[config.mk]
export PLATFORM = ihp-sg13g2
export DESIGN_NAME = pat_deadtime_ctrl
export DESIGN_NICKNAME = d
export VERILOG_FILES = /design/src/rtl/pat_deadtime_ctrl_pkg.sv /design/src/rtl/pat_deadtime_ctrl_cnt.sv /design/src/rtl/pat_deadtime_ctrl.sv
export SDC_FILE = /design/constraint.sdc
export NUM_CORES = 1
export LEC_CHECK = 0
export BUFFER_PORTS_ARGS = -buffer_cell sg13g2_buf_2
export CAP_MARGIN = 0
export CORE_MARGIN = 20
export CORE_UTILIZATION = 45
export CTS_CLUSTER_DIAMETER = 100
export DETAILED_ROUTE_END_ITERATION = 6
export GPL_TIMING_DRIVEN = 0
export HOLD_SLACK_MARGIN = 0.12
export PLACE_DENSITY = 0.71
export REMOVE_ABC_BUFFERS = 1
export SLEW_MARGIN = 20
export SYNTH_ARGS = -nofsm -noshare
export SYNTH_HDL_FRONTEND = slang
export SYNTH_SLANG_ARGS = --single-unit
[constraint.sdc]
create_clock -name clock -period 2.4 [get_ports clock]
set_input_delay 0.36 -clock clock [delete_from_list [all_inputs] [get_ports clock]]
set_output_delay 0.36 -clock clock [all_outputs]
set_load 0.01 [all_outputs]
[src/rtl/pat_deadtime_ctrl_pkg.sv]
// Shared pattern-field widths and helpers for the pattern dead-time controller.
// Field widths are owned here so the selector and this block always agree.
package pat_deadtime_ctrl_pkg;

  localparam int MXPATB     = 7;   // [6:4] layer-hit count, [3:0] pattern id
  localparam int MXKEYBX    = 8;   // [7:5] group, [4:0] half-strip in group
  localparam int MXSUBKEYBX = 10;
  localparam int MXQLTB     = 9;

  localparam int NGRP   = 7;
  localparam int CNTW   = 4;
  localparam int HS_MAX = 31;

  typedef struct packed {
    logic                  vld;
    logic [MXPATB-1:0]     pat;
    logic [MXKEYBX-1:0]    key;
    logic [MXSUBKEYBX-1:0] subkey;
    logic [MXQLTB-1:0]     qlt;
  } clct_t;

  // Groups whose dead-time counter is (re)loaded by an accept in group grp.
  // Neighbours are only marked near a group edge and never wrap past 0 or 6.
  function automatic logic [NGRP-1:0] grp_load_mask(input logic [2:0] grp,
                                                    input logic [4:0] hs,
                                                    input int         spread);
    logic [NGRP-1:0] m;
    m = '0;
    for (int i = 0; i < NGRP; i++) begin
      if (int'(grp) == i)
        m[i] = 1'b1;
      if ((int'(grp) == i + 1) && (int'(hs) < spread))
        m[i] = 1'b1;
      if ((int'(grp) == i - 1) && (int'(hs) > HS_MAX - spread))
        m[i] = 1'b1;
    end
    return m;
  endfunction

endpackage

[src/rtl/pat_deadtime_ctrl_cnt.sv]
// Per-group dead-time down-counter; busy while the count is non-zero.
module dead_cnt
  import pat_deadtime_ctrl_pkg::*;
#(
  parameter int W = CNTW
) (
  input  logic         clock,
  input  logic         reset_n,
  input  logic         load,
  input  logic         flush,
  input  logic [W-1:0] reload,
  output logic         busy
);

  logic [W-1:0] r_cnt;

  // flush beats load; load beats the decrement so re-acceptance restarts the window
  always_ff @(posedge clock or negedge reset_n) begin
    if (!reset_n)
      r_cnt <= '0;
    else if (flush)
      r_cnt <= '0;
    else if (load)
      r_cnt <= reload;
    else if (r_cnt != '0)
      r_cnt <= r_cnt - W'(1);
  end

  assign busy = (r_cnt != '0);

endmodule

[src/rtl/pat_deadtime_ctrl.sv]
// Accepts the selector's best pattern, registers it out, and holds the hit group
// (plus edge neighbours) busy for DEAD_CYCLES clocks so the selector skips them.
module pat_deadtime_ctrl
  import pat_deadtime_ctrl_pkg::*;
#(
  parameter int DEAD_CYCLES = 4,
  parameter int EDGE_SPREAD = 2,
  parameter int HIT_THRESH  = 4
) (
  input  logic                  clock,
  input  logic                  reset_n,
  input  logic                  enable,
  input  logic                  flush,
  input  logic [MXPATB-1:0]     best_pat,
  input  logic [MXKEYBX-1:0]    best_key,
  input  logic [MXSUBKEYBX-1:0] best_subkey,
  input  logic [MXQLTB-1:0]     best_qlt,
  input  logic                  best_bsy,
  output logic [NGRP-1:0]       bsy,
  output logic                  clct_vld,
  output logic [MXPATB-1:0]     clct_pat,
  output logic [MXKEYBX-1:0]    clct_key,
  output logic [MXSUBKEYBX-1:0] clct_subkey,
  output logic [MXQLTB-1:0]     clct_qlt,
  output logic [15:0]           accept_cnt,
  output logic                  bad_key
);

  localparam logic [CNTW-1:0] LP_DEAD = CNTW'(DEAD_CYCLES);

  logic [2:0]      w_grp;
  logic [4:0]      w_hs;
  logic [2:0]      w_hits;
  logic            w_thr_ok;
  logic            w_grp_ok;
  logic            w_accept;
  logic [NGRP-1:0] w_load;
  logic [NGRP-1:0] w_busy;

  clct_t           r_clct;
  logic [15:0]     r_acnt;
  logic            r_bad_key;

  assign w_grp    = best_key[7:5];
  assign w_hs     = best_key[4:0];
  assign w_hits   = best_pat[6:4];
  assign w_thr_ok = (int'(w_hits) >= HIT_THRESH);
  assign w_grp_ok = (w_grp != 3'd7);
  assign w_accept = enable && !flush && !best_bsy && w_thr_ok && w_grp_ok;
  assign w_load   = w_accept ? grp_load_mask(w_grp, w_hs, EDGE_SPREAD) : '0;

  for (genvar gi = 0; gi < NGRP; gi++) begin : g_grp
    dead_cnt #(.W(CNTW)) u_cnt (
      .clock   (clock),
      .reset_n (reset_n),
      .load    (w_load[gi]),
      .flush   (flush),
      .reload  (LP_DEAD),
      .busy    (w_busy[gi])
    );
  end

  always_ff @(posedge clock or negedge reset_n) begin
    if (!reset_n) begin
      r_clct    <= '0;
      r_acnt    <= '0;
      r_bad_key <= 1'b0;
    end else begin
      r_bad_key <= (w_grp == 3'd7);
      if (w_accept) begin
        r_clct.vld    <= 1'b1;
        r_clct.pat    <= best_pat;
        r_clct.key    <= best_key;
        r_clct.subkey <= best_subkey;
        r_clct.qlt    <= best_qlt;
        if (r_acnt != 16'hFFFF)
          r_acnt <= r_acnt + 16'd1;
      end else begin
        r_clct <= '0;
      end
    end
  end

  assign bsy         = w_busy;
  assign clct_vld    = r_clct.vld;
  assign clct_pat    = r_clct.pat;
  assign clct_key    = r_clct.key;
  assign clct_subkey = r_clct.subkey;
  assign clct_qlt    = r_clct.qlt;
  assign accept_cnt  = r_acnt;
  assign bad_key     = r_bad_key;

endmodule

==> impl_metrics.yaml, run 1 <==
status:
  status: "finished with violations"
  violations: "max-fanout violations"
worst_setup_path:
  arrival_ns: 1.86
  critPathLaunchType: "input pin"
  slowest_delay_ns: 0.20
  crit_type: "in2reg"
  crit_chain: "buf_2 > buf_1 > buf_1 > nor2b_1 > nand3b_1 > buf_1 > inv_1 > buf_1 > buf_1 > buf_1 > and2_1"
  timing.critical_path.mode_cell: "buf_1"
  crit_slowest_cell: "buf_1"
  worstPathRequired_ns: 2.62
  worstPathMaxFanout: 8
  cp-end-kind: "register"
placement:
  port-buffer-count: 97
  dpl.hpwl_mm: 9.858
  place_congestion: 0.5236
  place_inst: 435
  dp_slack_ns: 0.4087
yosys:
  synth_mux_area_share_pct: 2.322
  synthTopCellsByArea: "dfrbpq_1 62%, and2_1 6.1%, a21oi_1 3.9%"
  synth_comb_area_leader: "simple AND/OR/NAND/NOR gates"
  synthXorXnorAreaFrac_pct: 0.9289
  yosysTopAreaCellShare_pct: 61.92
  synth_ff_type: "dfrbpq_1"
  ys_seq_area_share_pct: 61.92
  synth_common_cells: "79 x dfrbpq_1, 42 x and2_1, 27 x a21oi_1"
  synth-seq-cells: 79
  yosysTopAreaCell: "dfrbpq_1"
  synthesis.area_mm2: 0.006251
  synth-simple-area-share_pct: 23.48
  netlist_instances: 327
  yosysWarnings: 1
  syn_area_per_cell_um2: 19.12
  synth_compound_area_share_pct: 7.400
  synth_cell_types: 30
  yosysMostFrequentCell: "dfrbpq_1"
clock_tree:
  clock-sinks: 79
  cts_hold_buf: 0
  cts.path.max_buffers: 2
  cts_resized: 0
  htreeDepth: 4
  postCtsSetupBuffers: 0
  cts.reportedPaths.clkPinSlew_ns: 0.03
  cts_inserted_buffers: 17
  clk_latency_ns: 0.34
  root_buffer: "buf_4"
  cts_tree: "built"
final_layout:
  syn2layout_area_growth_pct: 21.45
  final_cells: 453
  drive_gt1_share_pct: 26.27
  fill_cells: 736
  final_util_pct: 56.93
  fin_nets: 493
  diodes: 0
power:
  p_leak_nw: 397.5
  seqPwrFrac_pct: 63.9
  power.switching_w: 0.0005237
  ir_worst_vdd_v: 0.003516
  swShare_pct: 17.33
  p_per_area_mw_per_mm2: 398.0
  pwr-share-clk_pct: 27.5
  intPower_w: 0.002497
  p_comb_share_pct: 8.6
  power.total_w: 0.003022
floorplanning:
  start_util_pct: 46.87
  io_pins: 98
  die-width_um: 157.9
  dieArea_mm2: 0.02492
  n_tap_cell: 0
  coreArea_mm2: 0.01334
  fp.dieH_um: 157.9
  row_count: 30
sta:
  worst-slew-pin-transition_ns: 0.4020
  fin_skew_ns: 0.005439
  maxSlewViolCount: 0
  whs_ns: 0.1737
  post-route-period-util_pct: 68.61
  finalCriticalPeriod_ns: 1.647
  final_hold_viol_count: 0
  rsz0062_at_grt: "false"
  setup_viol: 0
  max_freq_mhz: 607.3
  fanout_violations: 1
  slew-limit-headroom_pct: 83.97
  setup_ws_ns: 0.7532
global_routing:
  grt_max_degree: 17
  antenna_found_initial: 0
  grt_overflow: 0
  grt_pass1_wl_mm: 18.53
  track_usage_pct: 6.897
  grt_pass1_vias: 2790
routing:
  ant_nets: 0
  routed_via_density: 5.951
  detail_route.first_pass.iterations: 4
  vias: 2696
  drt_wl_total_mm: 12.49
  drc: 0
  drt-initial-drc-count: 108
  wl_per_cell_um: 27.56
job:
  maxCapViolCount: 0
worst_hold_path:
  hp-class: "in2reg"
[cell type report]
cell class / instances / area (µm²) / share of cell area (%)
multi-input combinational: 211 / 2134 / 28.11
timing repair buffer: 124 / 1076 / 14.17
sequential: 79 / 3870 / 50.98
clock buffer: 17 / 391.9 / 5.163
inverter: 21 / 114.3 / 1.506
clock inverter: 1 / 5.443 / 0.07170
[cells by family (layout without fill, tap and decap cells)]
| kind of cell | after synthesis | count (layout) |
|---|---|---|
| mux | 8 | 8 |
| compound gates | 47 | 47 |
| xor+xnor | 4 | 4 |
| simple gates | 152 | 152 |
| buf+inv | 37 | 163 |
| flops | 79 | 79 |
[critical path: cells and delay by family]
| family | cells | cell delay, ns |
|---|---|---|
| buffers and inverters | 8 | 1.11 |
| and+or+nand+nor | 3 | 0.40 |
[per-layer routing]
| metal | track usage, % | up-vias | routed length (µm) |
|---|---|---|---|
| Metal1 | - | 1443 | - |
| Metal5 | 0 | - | 0 |
| Metal2 | 18.47 | 1230 | 7507 |
| Metal3 | 10.09 | 23 | 4881 |
| Metal4 | 0 | 0 | 95 |
[path summary, 6_finish.rpt]
kind / startpoint / end / slack (ns) / cells past startpoint
worst max-delay path: flush / clct_subkey[4] / 0.75 / 11
worst min-delay path: best_pat[3] / clct_pat[3] / 0.17 / 2
worst max register to register: accept_cnt[1] / accept_cnt[14] / 1.07 / 4
worst min register to register: accept_cnt[9] / accept_cnt[9] / 0.29 / 1
max in group asynchronous: reset_n / g_grp[1].u_cnt.r_cnt[3] / 1.41 / 4
min in group asynchronous: reset_n / g_grp[3].u_cnt.r_cnt[1] / 0.39 / 2
[per-stage QoR]
step / TNS, ns / area [µm²]
3_5_place_dp: 0 / 7194
2_1_floorplan: 0 / 6118
6_report: 0 / 7591
5_1_grt: 0 / 7591
3_3_place_gp: -0.2282 / 6998
4_1_cts: 0 / 7591
[state kept, by name (all words and copies together) (netlist names)]
signal	count
clct_key	8
clct_subkey	10
accept_cnt	16
clct_pat	7
clct_qlt	9
bad_key	1
g_grp.u_cnt.r_cnt	28
[cell usage in the layout, fill, tap and decap left out, drive strengths merged]
cell	count
a21o	1
a21oi	27
a221oi	5
a22oi	3
and2	42
and3	3
and4	5
buf	141
dfrbpq	79
inv	22
mux2	8
nand2	12
nand2b	9
nand3	7
nand3b	1
nand4	6
nor2	17
nor2b	7
nor3	21
nor4	15
o21ai	11
or2	3
or3	2
or4	2
xnor2	1
xor2	3
[power groups by stage]
| stage | Clock [W] | Sequential (W) | Combinational [W] |
|---|---|---|---|
| 2_1_floorplan | 0 | 0.00195 | 0.000113 |
| 3_3_place_gp | 0 | 0.00195 | 0.000244 |
| 3_5_place_dp | 0 | 0.00195 | 0.000262 |
| 4_1_cts | 0.000852 | 0.00193 | 0.000263 |
| 5_1_grt | 0.000896 | 0.00193 | 0.000289 |
| 6_report | 0.000832 | 0.00193 | 0.000260 |
No activity file was read; power rests on OpenSTA's default activity.
==> run 2: changes to the inputs <==
--- a/config.mk
+++ b/config.mk
@@ -5,6 +5,7 @@
 export SDC_FILE = /design/constraint.sdc
 export NUM_CORES = 1
 export LEC_CHECK = 0
+export ABC_AREA = 1
 export BUFFER_PORTS_ARGS = -buffer_cell sg13g2_buf_2
 export CAP_MARGIN = 0
 export CORE_MARGIN = 20
==> constraint.sdc (replaced) <==
create_clock -name clock -period 1.6 [get_ports clock]
set_input_delay 0.24 -clock clock [delete_from_list [all_inputs] [get_ports clock]]
set_output_delay 0.24 -clock clock [all_outputs]
set_load 0.01 [all_outputs]
==> run 2 against run 1 <==
The run still ends with max-fanout violations unresolved. First-iteration DRC count grew 90%. Sequential share of layout area fell by 4.3 points. Die area is 0.22% higher. Via count is 12% higher. Cell count up 20%. Hold slack got worse by 0.046 ns. Utilization increased by 5.3 points. Power grew 75%. Routed wire length rose by 7.2%. Flip-flop and latch count unchanged. Global-route usage grew 0.50 points. Highest routed layer unchanged.
==> impl_metrics.yaml, run 2 <==
worst_setup_path:
  critPathLaunchType: "register"
  worstPathMaxFanout: 8
  r2r_slack_ns: 0.05
  worstPathRequired_ns: 1.81
  cp-end-kind: "register"
  crit_type: "reg2reg"
  arrival_ns: 1.76
power:
  p_comb_share_pct: 17.4
  p_leak_nw: 373.5
  intPower_w: 0.004161
  pwr-share-clk_pct: 23.8
  power.switching_w: 0.001116
  p_per_area_mw_per_mm2: 635.7
  swShare_pct: 21.14
  ir_worst_vdd_v: 0.01111
  seqPwrFrac_pct: 58.7
  power.total_w: 0.005277
final_layout:
  largest_register_ffs: 28
  largest_register: "g_grp.u_cnt.r_cnt"
  syn2layout_area_growth_pct: 32.42
  layout_common_cells: "100 x buf_2, 75 x dfrbpq_1, 46 x inv_1, 45 x nand2_1, 41 x buf_1"
  final_cells: 542
  fin_nets: 582
  final_util_pct: 62.24
  drive_gt1_share_pct: 23.99
  final_common_cell: "buf_2"
  diodes: 0
yosys:
  synth_cell_types: 21
  ys_seq_area_share_pct: 61.74
  yosysMostFrequentCell: "dfrbpq_1"
  synth_common_cells: "79 x dfrbpq_1, 45 x inv_1, 45 x nand2_1"
  yosysTopAreaCell: "dfrbpq_1"
  yosysWarnings: 1
  netlist_instances: 366
  synthTopCellsByArea: "dfrbpq_1 62%, nand2_1 5.2%, nand3_1 4.9%"
  yosysTopAreaCellShare_pct: 61.74
  synth_ff_type: "dfrbpq_1"
  synthesis.area_mm2: 0.006269
  synth-seq-cells: 79
  syn_area_per_cell_um2: 17.13
sta:
  finalCriticalPeriod_ns: 1.550
  slew-limit-headroom_pct: 80.94
  maxSlewViolCount: 0
  post-route-period-util_pct: 96.86
  setup_viol: 0
  final_hold_viol_count: 0
  tns_ns: 0
  fin_skew_ns: 0.01129
  fanout_violations: 1
  whs_ns: 0.1275
  worst-slew-pin-transition_ns: 0.4779
  max_freq_mhz: 645.3
  rsz0062_at_grt: "true"
placement:
  dpl.hpwl_mm: 9.690
  place_congestion: 0.5867
  place_inst: 476
  port-buffer-count: 97
clock_tree:
  root_buffer: "buf_4"
  cts.reportedPaths.clkPinSlew_ns: 0.03
  cts_inserted_buffers: 17
  htreeDepth: 4
  clk_latency_ns: 0.34
  cts_tree: "built"
  cts.path.max_buffers: 2
  clock-sinks: 79
routing:
  vias: 3011
  drt_wl_total_mm: 13.38
  drc: 0
  wl_per_cell_um: 24.69
  ant_nets: 0
  detail_route.first_pass.iterations: 4
  routed_via_density: 5.555
  drt-initial-drc-count: 205
global_routing:
  grt_pass1_vias: 3001
  grt_overflow: 0
  antenna_found_initial: 0
  track_usage_pct: 7.394
  grt_pass1_wl_mm: 20.21
  grt_max_degree: 17
floorplanning:
  n_tap_cell: 0
  fp.dieH_um: 158.0
  start_util_pct: 47.01
  dieArea_mm2: 0.02497
  die-width_um: 158.0
  coreArea_mm2: 0.01334
  io_pins: 98
  row_count: 30
status:
  violations: "max-fanout violations"
  status: "finished with violations"
worst_hold_path:
  hp-class: "in2reg"
job:
  maxCapViolCount: 0
run 2: changes by cell type after synthesis, moves of 5 or more:
cell and delta:
nor2_1 +18, nand3_1 +27, inv_1 +24, nand2_1 +33, and4_1 -5, nor4_1 -9
mux2_1 -8, a21oi_1 -8, nor2b_1 +25, and2_1 -42
run 2: repair_timing:
action / CTS / global route
endpoints found under the setup margin: 16 / 16
pin swaps: 5 / 17
gates resized for setup: 8 / 7
setup buffers: 11 / 8
hold buffers: 30 / 0
hold endpoints to repair: 30 / 0
run 2: final cells by class:
type	count	area (µm²)
Clock buffer	17	391.9
Sequential cell	79	3877
Inverter	45	244.9
Multi-Input combinational cell	225	1992
Fill cell	664	5035
Timing Repair Buffer	175	1789
Clock inverter	1	5.443
run 2: path summary, 6_finish.rpt:
kind / endpoint / startpoint / depth (start not counted)
max: accept_cnt[8] / accept_cnt[0] / 13
min: clct_pat[6] / best_pat[6] / 3
max reg2reg: accept_cnt[8] / accept_cnt[0] / 13
min reg2reg: g_grp[5].u_cnt.r_cnt[0] / g_grp[5].u_cnt.r_cnt[0] / 1
max in group asynchronous: g_grp[5].u_cnt.r_cnt[3] / reset_n / 4
min in group asynchronous: g_grp[5].u_cnt.r_cnt[1] / reset_n / 2
run 2: per-stage QoR:
step | instance area (µm²) | setup WS (ns)
5_1_grt | 8301 | -0.08421
6_report | 8301 | 0.05031
3_3_place_gp | 6987 | -0.9876
4_1_cts | 8197 | 0.001929
2_1_floorplan | 6107 | -0.2109
3_5_place_dp | 7205 | -0.5707
run 2: kinds of logic (layout without fill, tap and decap cells):
| logic type | after synthesis | in the layout | share of synthesized area [%] |
|---|---|---|---|
| buf+inv | 62 | 238 | 6.483 |
| flops | 79 | 79 | 61.74 |
| compound gates | 36 | 36 | 5.528 |
| simple gates | 181 | 181 | 24.40 |
| xor+xnor | 8 | 8 | 1.852 |
run 2: routing by layer:
metal,global-route usage (%),wire (µm)
Metal2,19.54,7423
Metal3,11.02,5678
Metal4,0,278
Metal5,0,0
run 2: power by group through the flow:
stage / sequential (W) / clock, W / combinational (W)
floorplan: 0.00311 / 0 / 0.000520
global placement: 0.00311 / 0 / 0.000796
detailed placement: 0.00312 / 0 / 0.000845
CTS: 0.00310 / 0.00129 / 0.000898
global route: 0.00312 / 0.00135 / 0.00103
finish: 0.00310 / 0.00126 / 0.000920
run 2: worst max-delay path, stage by stage, from the launching register on:
cell      delay [ns]
dfrbpq_2        0.20
nand2_2         0.07
nor3_2          0.10
nand4_1         0.11
buf_2           0.11
nor3_2          0.09
nand4_1         0.13
buf_1           0.10
nor2_1          0.08
nand3_1         0.12
nand2_2         0.09
buf_8           0.10
nand3_1         0.07
nand2_1         0.06
==> run 3: changes to the inputs <==
--- a/config.mk
+++ b/config.mk
@@ -6,7 +6,7 @@
 export NUM_CORES = 1
 export LEC_CHECK = 0
 export ABC_AREA = 1
-export BUFFER_PORTS_ARGS = -buffer_cell sg13g2_buf_2
+export BUFFER_PORTS_ARGS = -buffer_cell sg13g2_buf_4
 export CAP_MARGIN = 0
 export CORE_MARGIN = 20
 export CORE_UTILIZATION = 45
@@ -16,6 +16,7 @@
 export HOLD_SLACK_MARGIN = 0.12
 export PLACE_DENSITY = 0.71
 export REMOVE_ABC_BUFFERS = 1
+export SKIP_LAST_GASP = 1
 export SLEW_MARGIN = 20
 export SYNTH_ARGS = -nofsm -noshare
 export SYNTH_HDL_FRONTEND = slang
==> run 3 against run 2 <==
The run still ends with max-fanout violations unresolved. Global-route usage increased by 0.19 points. Power increased by 1.7%. Cell count rose by 0.18%. Via count is 2.1% lower. Maximum frequency fell by 2.2%. Highest routed layer unchanged.
==> impl_metrics.yaml, run 3 (same netlist as run 2, synthesis figures left out) <==
worst_setup_path:
  worstPathRequired_ns: 1.81
  reg2reg_from: "accept_cnt[0]"
  r2r_cells: 12
  critPathLaunchType: "register"
  worstPathMaxFanout: 6
  r2r-end: "accept_cnt[12]"
  crit_type: "reg2reg"
  arrival_ns: 1.80
  r2r_slack_ns: 0.01
  cp-end-kind: "register"
sta:
  fanout_violations: 1
  worst-slew-pin-transition_ns: 0.5225
  post-route-period-util_pct: 99.08
  rsz0062_at_grt: "true"
  fin_skew_ns: 0.002580
  max_freq_mhz: 630.8
  finalCriticalPeriod_ns: 1.585
  tns_ns: 0
  setup_viol: 0
  slew-limit-headroom_pct: 79.16
  final_hold_viol_count: 0
  maxSlewViolCount: 0
routing:
  wl_metal2_mm: 7.343
  wl_per_cell_um: 24.31
  drt_wl_total_mm: 13.20
  routed_via_density: 5.427
  drt-initial-drc-count: 158
  ant_nets: 0
  drc: 0
  metal4WireLength_um: 170
  detail_route.first_pass.iterations: 4
  metal3_length_mm: 5.685
  vias: 2947
floorplanning:
  dieArea_mm2: 0.02497
  start_util_pct: 47.01
  coreArea_mm2: 0.01334
  die-width_um: 158.0
  fp.dieH_um: 158.0
  n_tap_cell: 0
  io_pins: 98
  row_count: 30
clock_tree:
  htreeDepth: 4
  clock-sinks: 79
  root_buffer: "buf_4"
  cts_inserted_buffers: 17
  cts.path.max_buffers: 2
  cts_tree: "built"
  cts.reportedPaths.clkPinSlew_ns: 0.03
  clk_latency_ns: 0.33
final_layout:
  syn2layout_area_growth_pct: 41.13
  final_cells: 543
  drive_gt1_share_pct: 23.94
  final_common_cell: "buf_4"
  diodes: 0
  largest_register_ffs: 28
  fin_nets: 583
  largest_register: "g_grp.u_cnt.r_cnt"
  fin_area_mm2: 0.008847
  layout_common_cells: "98 x buf_4, 75 x dfrbpq_1, 46 x inv_1, 45 x nand2_1, 42 x buf_1"
power:
  p_leak_nw: 361.3
  power.total_w: 0.005366
  ir_worst_vdd_v: 0.01238
  p_per_area_mw_per_mm2: 606.6
global_routing:
  grt_pass1_wl_mm: 20.66
  grt_max_degree: 17
  track_usage_pct: 7.588
  grt_overflow: 0
  antenna_found_initial: 0
  grt_pass1_vias: 3080
placement:
  dpl.hpwl_mm: 9.782
  place_inst: 475
  place_area_mm2: 0.007726
  place_congestion: 0.5811
  port-buffer-count: 97
worst_hold_path:
  hp-class: "in2reg"
  hold_path_end: "clct_key[5]"
  hp-start: "best_key[5]"
  hold_path_depth: 3
status:
  status: "finished with violations"
  violations: "max-fanout violations"
job:
  maxCapViolCount: 0
## run 3: cell count changes in the layout (fill, tap and decap cells not counted)
cell,previous run,this run
buf_2,100,2
buf_4,1,98
buf_1,41,42
dlygate4sd3_1,30,31
nor2_1,35,34
nor2_2,0,1
## run 3: routing by layer
metal,global-route usage (%),vias up,part of all wire (%)
Metal5,0,-,0
Metal4,0,0,1.3
Metal3,11.49,38,43
Metal2,19.81,1313,56
Metal1,-,1596,-
## run 3: repair_timing
item                                   CTS  global route
endpoints found under the hold margin   31             0
pin swaps                                4            15
resized for setup                        8             7
hold buffers                            31             0
setup buffers                           11            10
setup endpoints to repair               16            16
## run 3: final cells by class
| class | instances | area (µm²) |
|---|---|---|
| clock inverters | 1 | 5.443 |
| flip-flops and latches | 79 | 3877 |
| inverters | 45 | 244.9 |
| repair buffers | 176 | 2332 |
| fillers | 612 | 4489 |
| clock buffers | 17 | 391.9 |
| multi-input cells | 225 | 1996 |
## run 3: how the worst max path moves through the flow
stage                       start                       to  slack, ns  cells after the start
floorplan             best_key[6]  g_grp[0].u_cnt.r_cnt[0]      -0.21                      7
global placement            flush  g_grp[0].u_cnt.r_cnt[1]      -0.95                      8
detailed placement  accept_cnt[0]            accept_cnt[8]      -0.57                     12
CTS                 accept_cnt[1]            accept_cnt[7]      0.007                     12
global route        accept_cnt[0]           accept_cnt[12]      -0.09                     12
finish              accept_cnt[0]           accept_cnt[12]       0.01                     12
## run 3: per-stage QoR
stage | setup WS (ns) | hold slack, ns | util, %
2_1_floorplan | -0.2109 | 0.2495 | -
3_3_place_gp | -0.9513 | 0.2615 | 56.35
3_5_place_dp | -0.5687 | 0.2645 | 57.93
4_1_cts | 0.006888 | 0.1378 | 65.52
5_1_grt | -0.08712 | 0.1374 | 66.34
6_report | 0.01477 | 0.1533 | 66.34
## run 3: worst max-delay path, cell delays in order (launching register included)
cell and delay, ns:
dfrbpq_2 0.19, nand2_2 0.07, nor3_2 0.11, nand4_1 0.16, nor3_2 0.13, nand4_1 0.17
buf_2 0.13, nor3_2 0.11, nand3_1 0.10, buf_2 0.11, buf_8 0.09, nand3_1 0.04
nand2_1 0.06
## run 3: power by group
group          internal [W]  switching, W
clock              0.000754      0.000499
combinational      0.000494      0.000529
sequential          0.00301     0.0000818
